### src/rtl/fir_pkg.sv
// fir_pkg
// Shared definitions for the serial FIR datapath: default sample width and
// tap count, the index-width and beat-count derivations, and the sequencer
// state type. The coefficient ROM and MAC import this package as well.
package fir_pkg;

  localparam int DATA_W_DEF = 12;
  localparam int TAPS_DEF   = 16;

  // Width of a beat index; never narrower than one bit.
  function automatic int calc_idx_w(input int taps);
    return (taps > 2) ? $clog2(taps) : 1;
  endfunction

  // Beats per sample: mirrored pairs halve the walk, rounding up so an odd
  // line still visits its centre tap.
  function automatic int calc_beats(input int taps, input int symmetric);
    return (symmetric != 0) ? (taps + 1) / 2 : taps;
  endfunction

  typedef enum logic {
    ST_IDLE = 1'b0,
    ST_RUN  = 1'b1
  } seq_state_e;

endpackage

### src/rtl/tap_read_mux.sv
// tap_read_mux
// Indexed read of a TAPS-deep delay line. Any select value outside
// 0..TAPS-1 returns zero, which lets callers blank a port simply by
// steering the select out of range.
// Ports:
//   line_i  in   TAPS x DATA_W   delay-line contents, entry 0 is newest
//   sel_i   in   clog2(TAPS+1)   entry to read
//   data_o  out  DATA_W          selected entry, or 0 when out of range
module tap_read_mux
  import fir_pkg::*;
#(
  parameter int DATA_W = DATA_W_DEF,
  parameter int TAPS   = TAPS_DEF
) (
  input  logic [TAPS-1:0][DATA_W-1:0]   line_i,
  input  logic [$clog2(TAPS+1)-1:0]     sel_i,
  output logic [DATA_W-1:0]             data_o
);

  localparam int SEL_W = $clog2(TAPS + 1);

  // Compare against every legal entry so the out-of-range case falls out
  // naturally as the zero default.
  always_comb begin
    data_o = '0;
    for (int j = 0; j < TAPS; j++) begin
      if (sel_i == SEL_W'(j)) begin
        data_o = line_i[j];
      end
    end
  end

endmodule

### src/rtl/sym_tap_sequencer.sv
// sym_tap_sequencer
// Tap delay line plus read sequencer feeding the serial FIR MAC. One sample
// is accepted per handshake and shifted into the line; the block then walks
// the taps on its own, one beat per downstream handshake. In symmetric mode
// each beat carries the mirrored pair (k, TAPS-1-k) so the MAC can pre-add.
// Ports:
//   clk_i        in   1       rising-edge clock
//   rstn_i       in   1       asynchronous active-low reset
//   flush_i      in   1       synchronous clear of line and sequencer
//   s_valid_i    in   1       input sample valid
//   s_ready_o    out  1       block can accept a sample
//   s_data_i     in   DATA_W  input sample
//   tap_valid_o  out  1       tap beat valid
//   tap_ready_i  in   1       downstream accepts the beat
//   tap_idx_o    out  IDX_W   beat index k
//   tap_a_o      out  DATA_W  line[k]
//   tap_b_o      out  DATA_W  line[TAPS-1-k] in pair mode, else 0
//   tap_first_o  out  1       beat k==0
//   tap_last_o   out  1       beat k==BEATS-1
module sym_tap_sequencer
  import fir_pkg::*;
#(
  parameter int DATA_W    = DATA_W_DEF,
  parameter int TAPS      = TAPS_DEF,
  parameter int SYMMETRIC = 1
) (
  input  logic                         clk_i,
  input  logic                         rstn_i,
  input  logic                         flush_i,
  input  logic                         s_valid_i,
  output logic                         s_ready_o,
  input  logic [DATA_W-1:0]            s_data_i,
  output logic                         tap_valid_o,
  input  logic                         tap_ready_i,
  output logic [calc_idx_w(TAPS)-1:0]  tap_idx_o,
  output logic [DATA_W-1:0]            tap_a_o,
  output logic [DATA_W-1:0]            tap_b_o,
  output logic                         tap_first_o,
  output logic                         tap_last_o
);

  localparam int IDX_W = calc_idx_w(TAPS);
  localparam int BEATS = calc_beats(TAPS, SYMMETRIC);
  localparam int SEL_W = $clog2(TAPS + 1);

  localparam logic [IDX_W-1:0] LAST_IDX   = IDX_W'(BEATS - 1);
  localparam logic [IDX_W-1:0] CENTRE_IDX = IDX_W'(TAPS / 2);
  localparam bit               HAS_CENTRE = (SYMMETRIC != 0) && (TAPS % 2 == 1);
  localparam logic [SEL_W-1:0] SEL_NONE   = SEL_W'(TAPS);
  localparam logic [SEL_W-1:0] SEL_TOP    = SEL_W'(TAPS - 1);

  seq_state_e                  state_q, state_d;
  logic [IDX_W-1:0]            idx_q;
  logic [TAPS-1:0][DATA_W-1:0] line_q;
  logic                        accept;
  logic                        beat;
  logic [SEL_W-1:0]            sel_a, sel_b;

  always_ff @(posedge clk_i or negedge rstn_i) begin
    if (!rstn_i) begin
      state_q <= ST_IDLE;
    end else begin
      state_q <= state_d;
    end
  end

  // Flush wins over both a same-cycle accept and a same-cycle beat.
  always_comb begin
    state_d     = state_q;
    s_ready_o   = 1'b0;
    tap_valid_o = 1'b0;
    accept      = 1'b0;
    beat        = 1'b0;
    case (state_q)
      ST_IDLE: begin
        s_ready_o = 1'b1;
        if (s_valid_i) begin
          accept  = 1'b1;
          state_d = ST_RUN;
        end
      end
      ST_RUN: begin
        tap_valid_o = 1'b1;
        if (tap_ready_i) begin
          beat = 1'b1;
          if (idx_q == LAST_IDX) begin
            state_d = ST_IDLE;
          end
        end
      end
      default: state_d = ST_IDLE;
    endcase
    if (flush_i) begin
      state_d = ST_IDLE;
    end
  end

  // idx wraps back to zero on the final beat so it never exceeds BEATS-1.
  always_ff @(posedge clk_i or negedge rstn_i) begin
    if (!rstn_i) begin
      idx_q <= '0;
    end else if (flush_i || accept) begin
      idx_q <= '0;
    end else if (beat) begin
      idx_q <= (idx_q == LAST_IDX) ? '0 : idx_q + IDX_W'(1);
    end
  end

  // The line only moves on an accept, which can only happen in IDLE, so it
  // stays frozen while beats are outstanding.
  always_ff @(posedge clk_i or negedge rstn_i) begin
    if (!rstn_i) begin
      line_q <= '0;
    end else if (flush_i) begin
      line_q <= '0;
    end else if (accept) begin
      line_q <= {line_q[TAPS-2:0], s_data_i};
    end
  end

  // Out-of-range selects blank a port: both ports while idle, the B port in
  // single mode and on the centre beat of an odd symmetric line.
  always_comb begin
    sel_a = SEL_NONE;
    sel_b = SEL_NONE;
    if (tap_valid_o) begin
      sel_a = SEL_W'(idx_q);
      if ((SYMMETRIC != 0) && !(HAS_CENTRE && (idx_q == CENTRE_IDX))) begin
        sel_b = SEL_TOP - SEL_W'(idx_q);
      end
    end
  end

  tap_read_mux #(.DATA_W(DATA_W), .TAPS(TAPS)) u_read_a (
    .line_i (line_q),
    .sel_i  (sel_a),
    .data_o (tap_a_o)
  );

  tap_read_mux #(.DATA_W(DATA_W), .TAPS(TAPS)) u_read_b (
    .line_i (line_q),
    .sel_i  (sel_b),
    .data_o (tap_b_o)
  );

  assign tap_idx_o   = tap_valid_o ? idx_q : '0;
  assign tap_first_o = tap_valid_o && (idx_q == '0);
  assign tap_last_o  = tap_valid_o && (idx_q == LAST_IDX);

endmodule
### config.mk
export PLATFORM = ihp-sg13g2
export DESIGN_NAME = sym_tap_sequencer
export DESIGN_NICKNAME = d
export VERILOG_FILES = /design/src/rtl/fir_pkg.sv /design/src/rtl/tap_read_mux.sv /design/src/rtl/sym_tap_sequencer.sv
export SDC_FILE = /design/constraint.sdc
export NUM_CORES = 1
export LEC_CHECK = 0
export BUFFER_PORTS_ARGS = -buffer_cell sg13g2_buf_4
export CORE_ASPECT_RATIO = 0.75
export CORE_UTILIZATION = 60
export CTS_CLUSTER_SIZE = 8
export DETAILED_ROUTE_END_ITERATION = 10
export PLACE_DENSITY = 0.87
export SETUP_SLACK_MARGIN = 0.05
export SLEW_MARGIN = 40
export SYNTH_ARGS = -nofsm -noshare
export SYNTH_HDL_FRONTEND = slang
export SYNTH_HIERARCHICAL = 1
export SYNTH_SLANG_ARGS = --single-unit
export TNS_END_PERCENT = 20
### constraint.sdc
create_clock -name clk_i -period 1.91 [get_ports clk_i]
set_input_delay 0.382 -clock clk_i [delete_from_list [all_inputs] [get_ports clk_i]]
set_output_delay 0.382 -clock clk_i [all_outputs]
set_load 0.1 [all_outputs]
==> results of run 1 <==
==> stage by stage <==
| step | hold slack (ns) | utilization |
|---|---|---|
| 5_1_grt | 0.1493 | 0.7111 |
| 3_5_place_dp | 0.3107 | 0.6449 |
| 3_3_place_gp | 0.3008 | 0.6449 |
| 2_1_floorplan | 0.2743 | - |
| 6_report | 0.1773 | 0.7111 |
| 4_1_cts | 0.1518 | 0.7035 |
==> power by group <==
group | total, mW | switching [mW] | internal, mW
Sequential | 5.65 | 0.0324 | 5.62
Combinational | 1.05 | 0.654 | 0.392
Clock | 3.82 | 1.32 | 2.50
Total | 10.5 | 2.00 | 8.51
==> registers in the layout, indices dropped and copies added, names as in the netlist <==
name / cells
line_q: 192
idx_q: 4
state_q: 1
==> worst max-delay path by stage <==
stage	slack (ns)	from	cells after the start	end
2_1_floorplan	-0.92	state_q$_DFF_PN0_	9	tap_a_o[11]
3_3_place_gp	-0.06	state_q$_DFF_PN0_	10	tap_b_o[11]
3_5_place_dp	-0.07	state_q$_DFF_PN0_	10	tap_b_o[11]
4_1_cts	-0.35	state_q$_DFF_PN0_	10	tap_a_o[11]
5_1_grt	-0.49	state_q$_DFF_PN0_	11	tap_b_o[3]
6_report	-0.42	state_q$_DFF_PN0_	12	tap_b_o[8]
==> layout make-up <==
type,instances,area (um^2)
multi-input combinational,1136,12170
fill,1620,11390
sequential,197,9653
timing repair buffer,404,4496
clock buffer,50,1511
inverter,25,186.9
clock inverter,5,27.22
==> kinds of logic (layout without fill, tap and decap cells) <==
kind of cell,after synthesis,in the layout,share of synthesized area
AOI/OAI and AO/OA,379,379,0.1823
xor gates and xnor gates,1,1,0.0005970
buffers and inverters,147,484,0.1075
DFF,197,197,0.3970
muxes,71,71,0.06120
and+or+nand+nor,685,685,0.2515
==> what timing repair did <==
item                                    in CTS  in global routing
gates cloned                                 0                  0
resized for setup                           98                 29
endpoints found under the setup margin      26                 27
pin swaps                                   45                 27
setup buffers                               25                 16
==> layer usage <==
layer / up-vias / share of wire / wire, um / global-route usage
Metal1: 5974 / - / - / -
Metal3: 1249 / 0.44 / 27820 / 0.2306
Metal2: 6154 / 0.42 / 26520 / 0.3366
Metal4: 92 / 0.13 / 8115 / 0.01465
Metal5: - / 0.012 / 736 / 0.0006700
==> worst max-delay path: cells and delay by family, from the launching register on <==
kind	cells	cell delay [ns]
AO/OA/AOI/OAI	2	0.25
buffers and inverters	7	0.70
flip-flops	1	0.19
AND/OR/NAND/NOR	3	0.42
==> cell usage in the layout, fill, tap and decap left out, types with 39 or more instances in the layout <==
master      n
buf_8      94
nand2_2   146
nand2_1   277
a22oi_1    68
buf_4      43
dfrbpq_1  196
a21oi_2   138
a21oi_1   111
buf_2      78
mux2_1     61
buf_1     220
nand3_1    39
==> impl_metrics.tcl, run 1 <==
set metrics [dict create \
    cts_hold_buf 0 \
    cpMostUsedCell "buf_8" \
    root_buffer "buf_8" \
    start_util 0.6166 \
    netlist_instances 1480 \
    coreArea_mm2 0.03944 \
    hp-class "in -> reg" \
    ys_ff_latch 197 \
    wirelength_um 63200 \
    status "finished, violations left" \
    dp_hpwl_um 45560 \
    power-per-cell-area_mw_per_mm2 374.9 \
    remaining_drc_errors 0 \
    max_stage_delay_ns 0.30 \
    syn_nets 1497 \
    grt_pass1_vias 12710 \
    setup_violations 24 \
    tritoncts "built" \
    drtIter0Drc 1454 \
    clk_latency_ns 0.38 \
    cp_cell_sequence "buf_8 > inv_16 > nor2_2 > buf_8 > buf_8 > buf_4 > buf_2 > nand3_1 > o21ai_1 > a221oi_1 > nand4_1 > buf_8" \
    vias_per_cell 7.413 \
    grt_pass1_wl_um 94020 \
    placedCellCount 1722 \
    die-height_um 209.3 \
    critPathSlowestCell "nand4_1" \
    timing.final.ws_setup_ns -0.4219 \
    clockBufferDepth 3 \
    r2r_end "line_q[179]$_DFFE_PN0P_" \
    ys_seq_area_frac 0.3970 \
    hp-start "s_data_i[0]" \
    worstMarginPinSlew_ns 0.3642 \
    num_vias 13470 \
    ff2ff_setup_slack_ns 0.28 \
    htree_num_levels 5 \
    synth.top_cell.area_share 0.3970 \
    grtUsageTotal 0.1425 \
    violations "max-fanout violations, negative setup slack" \
    start_kind "flip-flop" \
    crit_type "reg -> out" \
    ant_nets 0 \
    design.portCount 49 \
    synth_area_leaders "dfrbpq_1 (40%), nand2_1 (8.4%), a21oi_2 (8.0%), nand2_2 (6.4%), mux2_1 (4.6%)" \
    path_max_fanout 8 \
    final_max_slew_viol_count 0 \
    grt_start_max_net_pins 17 \
    cts_buffers 49 \
    period_needed_ns 2.332 \
    antenna_found_initial 0 \
    routedWlPerCell_um 34.78 \
    clock_sinks 197 \
    ys_warn_count 5 \
    relSlewSlack 0.8548 \
    skew_ns 0.007236 \
    stdcell_area_mm2 0.02804 \
    layout.cells.non_filler 1817 \
    worstPathArrival_ns 1.95 \
    rr_worst_depth 9 \
    synthesis.area_mm2 0.02431 \
    end_kind "primary output" \
    taps 0 \
    pre_cts_ws_ns -0.06869 \
    place_area_mm2 0.02543 \
    grt_overflow 0 \
    ir_drop_mv 5.172 \
    dieArea_mm2 0.05599 \
    num_rows 45 \
    drv_cap 0 \
    gp_congestion 0.5857 \
    die_w_um 267.5 \
    period_share 1.221 \
    io_buffers 48 \
    finalHoldViolCount 0 \
    avgSynthCellArea_um2 16.43 \
    synth_common_cells "nand2_1 (281), dfrbpq_1 (197), nand2_2 (142), a21oi_2 (134), a21oi_1 (115)" \
    drive_above_1_share 0.3126 \
    synth_top_cell_by_area "dfrbpq_1" \
    drv_fanout 1 \
    tns_ns -8.099 \
    power_mw 10.51 \
    area_delta_synth_final_pct 15.33 \
    ys.flop_type "dfrbpq_1" \
    synth_cell_types 37 \
    dr.pass1.iters 5 \
    yosysMostFrequentCell "nand2_1" \
    min_path_cells 3 \
    diodes 0 \
    fmax_mhz 428.8 \
    cp.required_ns 1.53 \
    r2r-start "state_q$_DFF_PN0_" \
    hold_end "line_q[0]$_DFFE_PN0P_" \
    final_nets 1830 \
    grt_setup_unrepaired "yes" \
    path_clk_slew_ns 0.03 \
    p_leak_nw 954.6 \
]
Power figures use the tool's default switching activity.
==> inputs of run 2 (changes only) <==
==> constraint.sdc (replaced) <==
create_clock -name clk_i -period 2.8 [get_ports clk_i]
set_input_delay 0.56 -clock clk_i [delete_from_list [all_inputs] [get_ports clk_i]]
set_output_delay 0.56 -clock clk_i [all_outputs]
set_load 0.1 [all_outputs]
==> impl_metrics.tcl, run 2 (synthesis gave the netlist of run 1 again) <==
set metrics [dict create \
    drtIter0Drc 1133 \
    path_clk_slew_ns 0.03 \
    coreArea_mm2 0.03944 \
    ir_drop_mv 20.24 \
    grt_pass1_vias 12160 \
    period_share 0.9602 \
    dr_wl_metal3_um 26360 \
    design.portCount 49 \
    p_leak_nw 1010 \
    worstPathArrival_ns 2.13 \
    grt_overflow 0 \
    cts_hold_buf 0 \
    critPathSlowestCell "dfrbpq_2" \
    placedCellCount 1633 \
    wirelength_um 58360 \
    register_area_mm2 0.009653 \
    die-height_um 209.3 \
    grt_start_max_net_pins 17 \
    drv_cap 0 \
    diodes 0 \
    largest_register_ffs 192 \
    remaining_drc_errors 0 \
    worstMarginPinSlew_ns 0.3380 \
    largest_register "line_q" \
    ant_nets 0 \
    period_needed_ns 2.689 \
    end_kind "primary output" \
    grt_pass1_wl_um 88500 \
    final_cell_mix "nand2_1 (279), buf_1 (205), dfrbpq_1 (196)" \
    start_kind "flip-flop" \
    final_max_slew_viol_count 0 \
    power_mw 7.027 \
    hold_slack_ns 0.3189 \
    metal2Wirelength_um 24800 \
    setup_violations 0 \
    start_util 0.6166 \
    mostFrequentLayoutCell "nand2_1" \
    violations "max-fanout violations" \
    finalHoldViolCount 0 \
    stdcell_area_mm2 0.02623 \
    cp.required_ns 2.24 \
    crit_type "reg -> out" \
    taps 0 \
    place_area_mm2 0.02428 \
    fillers 1822 \
    io_buffers 48 \
    tns_ns 0 \
    tritoncts "built" \
    drive_above_1_share 0.2689 \
    routedWlPerCell_um 34.19 \
    status "finished, violations left" \
    num_rows 45 \
    cp_cell_sequence "buf_8 > nand2_1 > inv_4 > buf_1 > nor2_1 > a22oi_1 > nand2b_1 > mux2_1 > nand4_1 > buf_4" \
    clock_sinks 197 \
    reg_top3 "line_q (192), idx_q (4), state_q (1)" \
    hp-class "reg -> reg" \
    fmax_mhz 371.9 \
    root_buffer "buf_8" \
    die_w_um 267.5 \
    clockBufferDepth 3 \
    skew_ns 0.01133 \
    max_stage_delay_ns 0.26 \
    final_nets 1721 \
    path_max_fanout 8 \
    vias_per_cell 7.351 \
    antenna_found_initial 0 \
    dieArea_mm2 0.05599 \
    layout.cells.non_filler 1707 \
    htree_num_levels 5 \
    route.metal4.wl_um 6453 \
    dr.pass1.iters 5 \
    grt_setup_unrepaired "yes" \
    relSlewSlack 0.8652 \
    cts_buffers 49 \
    grtUsageTotal 0.1345 \
    dp_hpwl_um 44300 \
    clk_latency_ns 0.38 \
    gp_congestion 0.6032 \
    area_delta_synth_final_pct 7.865 \
    num_vias 12550 \
    multi_input_comb_area_mm2 0.01211 \
    drv_fanout 1 \
    power-per-cell-area_mw_per_mm2 267.9 \
]
==> run 2: cell count changes in the layout (fill, tap and decap cells not counted), moves of 2 or more <==
cell / before / now
a21oi_1: 111 / 115
a21oi_2: 138 / 134
buf_1: 220 / 205
buf_16: 19 / 16
buf_2: 78 / 28
buf_4: 43 / 50
buf_8: 94 / 45
inv_1: 23 / 25
nand2_1: 277 / 279
nand2_2: 146 / 144
nor2b_1: 19 / 22
nor2b_2: 6 / 3
==> run 2: layer usage <==
metal | part of all wire | GRT usage | vias to the layer above
Metal5 | 0.013 | 0.002802 | -
Metal4 | 0.11 | 0.01941 | 81
Metal3 | 0.45 | 0.2186 | 1031
Metal2 | 0.42 | 0.3077 | 5689
Metal1 | - | - | 5747
==> run 2: stage by stage <==
| step | setup slack [ns] | utilization |
|---|---|---|
| floorplan | -0.2083 | - |
| global placement | 0.3354 | 0.6157 |
| detailed placement | 0.2596 | 0.6157 |
| CTS | 0.01969 | 0.6579 |
| global route | 0.01116 | 0.6651 |
| finish | 0.1114 | 0.6651 |
==> run 2: final cells by class <==
class / instances / area share
multi-input cells: 1136 / 0.4618
flip-flops and latches: 197 / 0.3680
repair buffers: 295 / 0.1049
clock buffers: 49 / 0.05735
inverters: 25 / 0.006849
clock inverters: 5 / 0.001038
==> run 2: worst paths after layout <==
check                      slack (ns)  cells after the start                    start                       to
setup / recovery                 0.11                     10        state_q$_DFF_PN0_               tap_a_o[1]
hold / removal                   0.32                      2  line_q[191]$_DFFE_PN0P_  line_q[191]$_DFFE_PN0P_
setup reg to reg                 1.19                      7        state_q$_DFF_PN0_   line_q[93]$_DFFE_PN0P_
hold reg to reg                  0.32                      2  line_q[191]$_DFFE_PN0P_  line_q[191]$_DFFE_PN0P_
max in group asynchronous        1.60                      4                   rstn_i  line_q[144]$_DFFE_PN0P_
min in group asynchronous        0.56                      2                   rstn_i   line_q[67]$_DFFE_PN0P_
==> run 2: what timing repair did <==
item                                    4_1_cts  5_1_grt
pin swaps                                    10       16
setup buffers                                 7       13
endpoints found under the setup margin       23       24
gates resized for setup                      20       37
==> run 2: worst max-delay path, delay by kind of cell, from the launching register on <==
family                 cells  cell delay (ns)
AND/OR/NAND/NOR            4             0.55
buffers and inverters      4             0.66
AO/OA/AOI/OAI              1             0.16
multiplexers               1             0.11
flip-flops                 1             0.26
==> run 2: power by group <==
part / internal (mW) / switching, mW / total (mW)
logic: 0.179 / 0.413 / 0.591
registers: 3.83 / 0.0229 / 3.86
clock network: 1.70 / 0.877 / 2.58
total: 5.71 / 1.31 / 7.03
==> inputs of run 3 (changes only) <==
--- a/config.mk
+++ b/config.mk
@@ -7,6 +7,7 @@
 export LEC_CHECK = 0
 export BUFFER_PORTS_ARGS = -buffer_cell sg13g2_buf_4
 export CORE_ASPECT_RATIO = 0.75
+export CORE_MARGIN = 20
 export CORE_UTILIZATION = 60
 export CTS_CLUSTER_SIZE = 8
 export DETAILED_ROUTE_END_ITERATION = 10
==> impl_metrics.tcl, run 3 (synthesis gave the netlist of run 1 again) <==
set metrics [dict create \
    drv_fanout 1 \
    route.metal4.wl_um 5498 \
    dieArea_mm2 0.05840 \
    antenna_found_initial 0 \
    ant_nets 0 \
    rr_worst_depth 7 \
    root_buffer "buf_8" \
    die_w_um 272.5 \
    io_buffers 48 \
    period_needed_ns 2.713 \
    largest_register "line_q" \
    cp.required_ns 2.24 \
    crit_type "reg -> out" \
    clk_latency_ns 0.38 \
    htree_num_levels 5 \
    hp-class "reg -> reg" \
    dp_hpwl_um 43640 \
    hold_end "line_q[57]$_DFFE_PN0P_" \
    drtIter0Drc 1153 \
    reg_top3 "line_q (192), idx_q (4), state_q (1)" \
    drv_cap 0 \
    grt_pass1_vias 12040 \
    remaining_drc_errors 0 \
    hp-start "line_q[45]$_DFFE_PN0P_" \
    clockBufferDepth 3 \
    grt_pass1_wl_um 87720 \
    num_vias 12440 \
    diodes 0 \
    ir_drop_mv 7.926 \
    mostFrequentLayoutCell "nand2_1" \
    fillers 1837 \
    setup_violations 0 \
    final_cell_mix "nand2_1 (280), buf_1 (196), dfrbpq_1 (196)" \
    worstPathArrival_ns 2.15 \
    path_clk_slew_ns 0.03 \
    pre_cts_ws_ns 0.3128 \
    r2r_end "line_q[12]$_DFFE_PN0P_" \
    skew_ns 0.009741 \
    p_leak_nw 1021 \
    coreArea_mm2 0.03944 \
    start_util 0.6166 \
    grt_setup_unrepaired "yes" \
    tritoncts "built" \
    fmax_mhz 368.6 \
    grtUsageTotal 0.1295 \
    grt_overflow 0 \
    num_rows 45 \
    final_nets 1706 \
    r2r-start "state_q$_DFF_PN0_" \
    wirelength_um 57570 \
    final_max_slew_viol_count 0 \
    die-height_um 214.3 \
    grt_start_max_net_pins 17 \
    ff2ff_setup_slack_ns 1.15 \
    start_kind "flip-flop" \
    power_mw 7.047 \
    path_max_fanout 8 \
    final_util 0.6586 \
    violations "max-fanout violations" \
    min_path_cells 2 \
    taps 0 \
    drive_above_1_share 0.2623 \
    largest_register_ffs 192 \
    vias_per_cell 7.345 \
    gp_congestion 0.5815 \
    cts_buffers 49 \
    status "finished, violations left" \
    power-per-cell-area_mw_per_mm2 271.4 \
    relSlewSlack 0.8219 \
    dr_wl_metal3_um 27010 \
    routedWlPerCell_um 34.00 \
    dr.pass1.iters 5 \
    design.portCount 49 \
    finalHoldViolCount 0 \
    period_share 0.9688 \
    end_kind "primary output" \
    area_delta_synth_final_pct 6.813 \
    timing.final.ws_setup_ns 0.08726 \
    clock_sinks 197 \
    worstMarginPinSlew_ns 0.4467 \
    metal2Wirelength_um 24330 \
]
==> run 3: cell types whose count changed in the layout (fill, tap and decap cells not counted), moves of 2 or more <==
cell	delta
buf_1	-9
buf_8	-7
and2_1	+3
and2_2	-3
nand2b_1	+3
nand2b_2	-3
buf_2	+2
inv_1	+2
==> run 3: per-layer routing <==
metal | vias up | global-route usage | share of wire
Metal2 | 5748 | 0.2937 | 0.42
Metal1 | 5706 | - | -
Metal5 | - | 0.003440 | 0.013
Metal3 | 906 | 0.2189 | 0.47
Metal4 | 75 | 0.009936 | 0.096
==> run 3: layout make-up <==
class                           count  area [um^2]  share of cell area
Clock buffer                       50         1511             0.05820
Clock inverter                      5        27.22            0.001048
Inverter                           25        172.4            0.006637
Multi-Input combinational cell   1136        12080              0.4650
Sequential cell                   197         9653              0.3717
Timing Repair Buffer              280         2531             0.09746
==> run 3: worst max path at each step <==
stage                      startpoint          end  slack [ns]  cells after the start
finish              state_q$_DFF_PN0_  tap_b_o[10]        0.09                     10
global route        state_q$_DFF_PN0_  tap_b_o[11]        0.02                     10
CTS                 state_q$_DFF_PN0_  tap_b_o[11]      0.0006                     10
detailed placement  state_q$_DFF_PN0_   tap_a_o[3]        0.31                      9
global placement    state_q$_DFF_PN0_   tap_a_o[3]        0.38                      9
floorplan           state_q$_DFF_PN0_  tap_a_o[11]       -0.21                      9
==> run 3: through the flow <==
step	TNS (ns)	cell area, um^2	hold WS [ns]	cells
finish	0	25970	0.3216	1693
global route	0	25970	0.3161	1693
CTS	0	25740	0.3031	1678
detailed placement	0	24180	0.3142	1623
global placement	0	24180	0.3033	1623
floorplan	-1.058	24370	0.2743	1480
==> run 3: power by group <==
part / total [mW] / internal, mW / switching (mW)
registers: 3.86 / 3.83 / 0.0238
clock network: 2.62 / 1.71 / 0.910
logic: 0.574 / 0.167 / 0.406
==> run 3: what timing repair did <==
action | in CTS | in global routing
pin swaps | 1 | 10
setup buffers | 0 | 15
endpoints found under the setup margin | 21 | 24
hold endpoints to repair | 0 | 0
resized for setup | 7 | 24
hold buffers | 0 | 0
==> run 3: critical path, stage by stage, from the launching register on <==
cell and delay, ns:
dfrbpq_2 0.26, buf_4 0.16, nand2b_1 0.09, inv_2 0.12, buf_1 0.22, nand2b_1 0.27
nor3_1 0.13, a21o_1 0.11, a221oi_1 0.09, nand3_1 0.11, buf_4 0.19
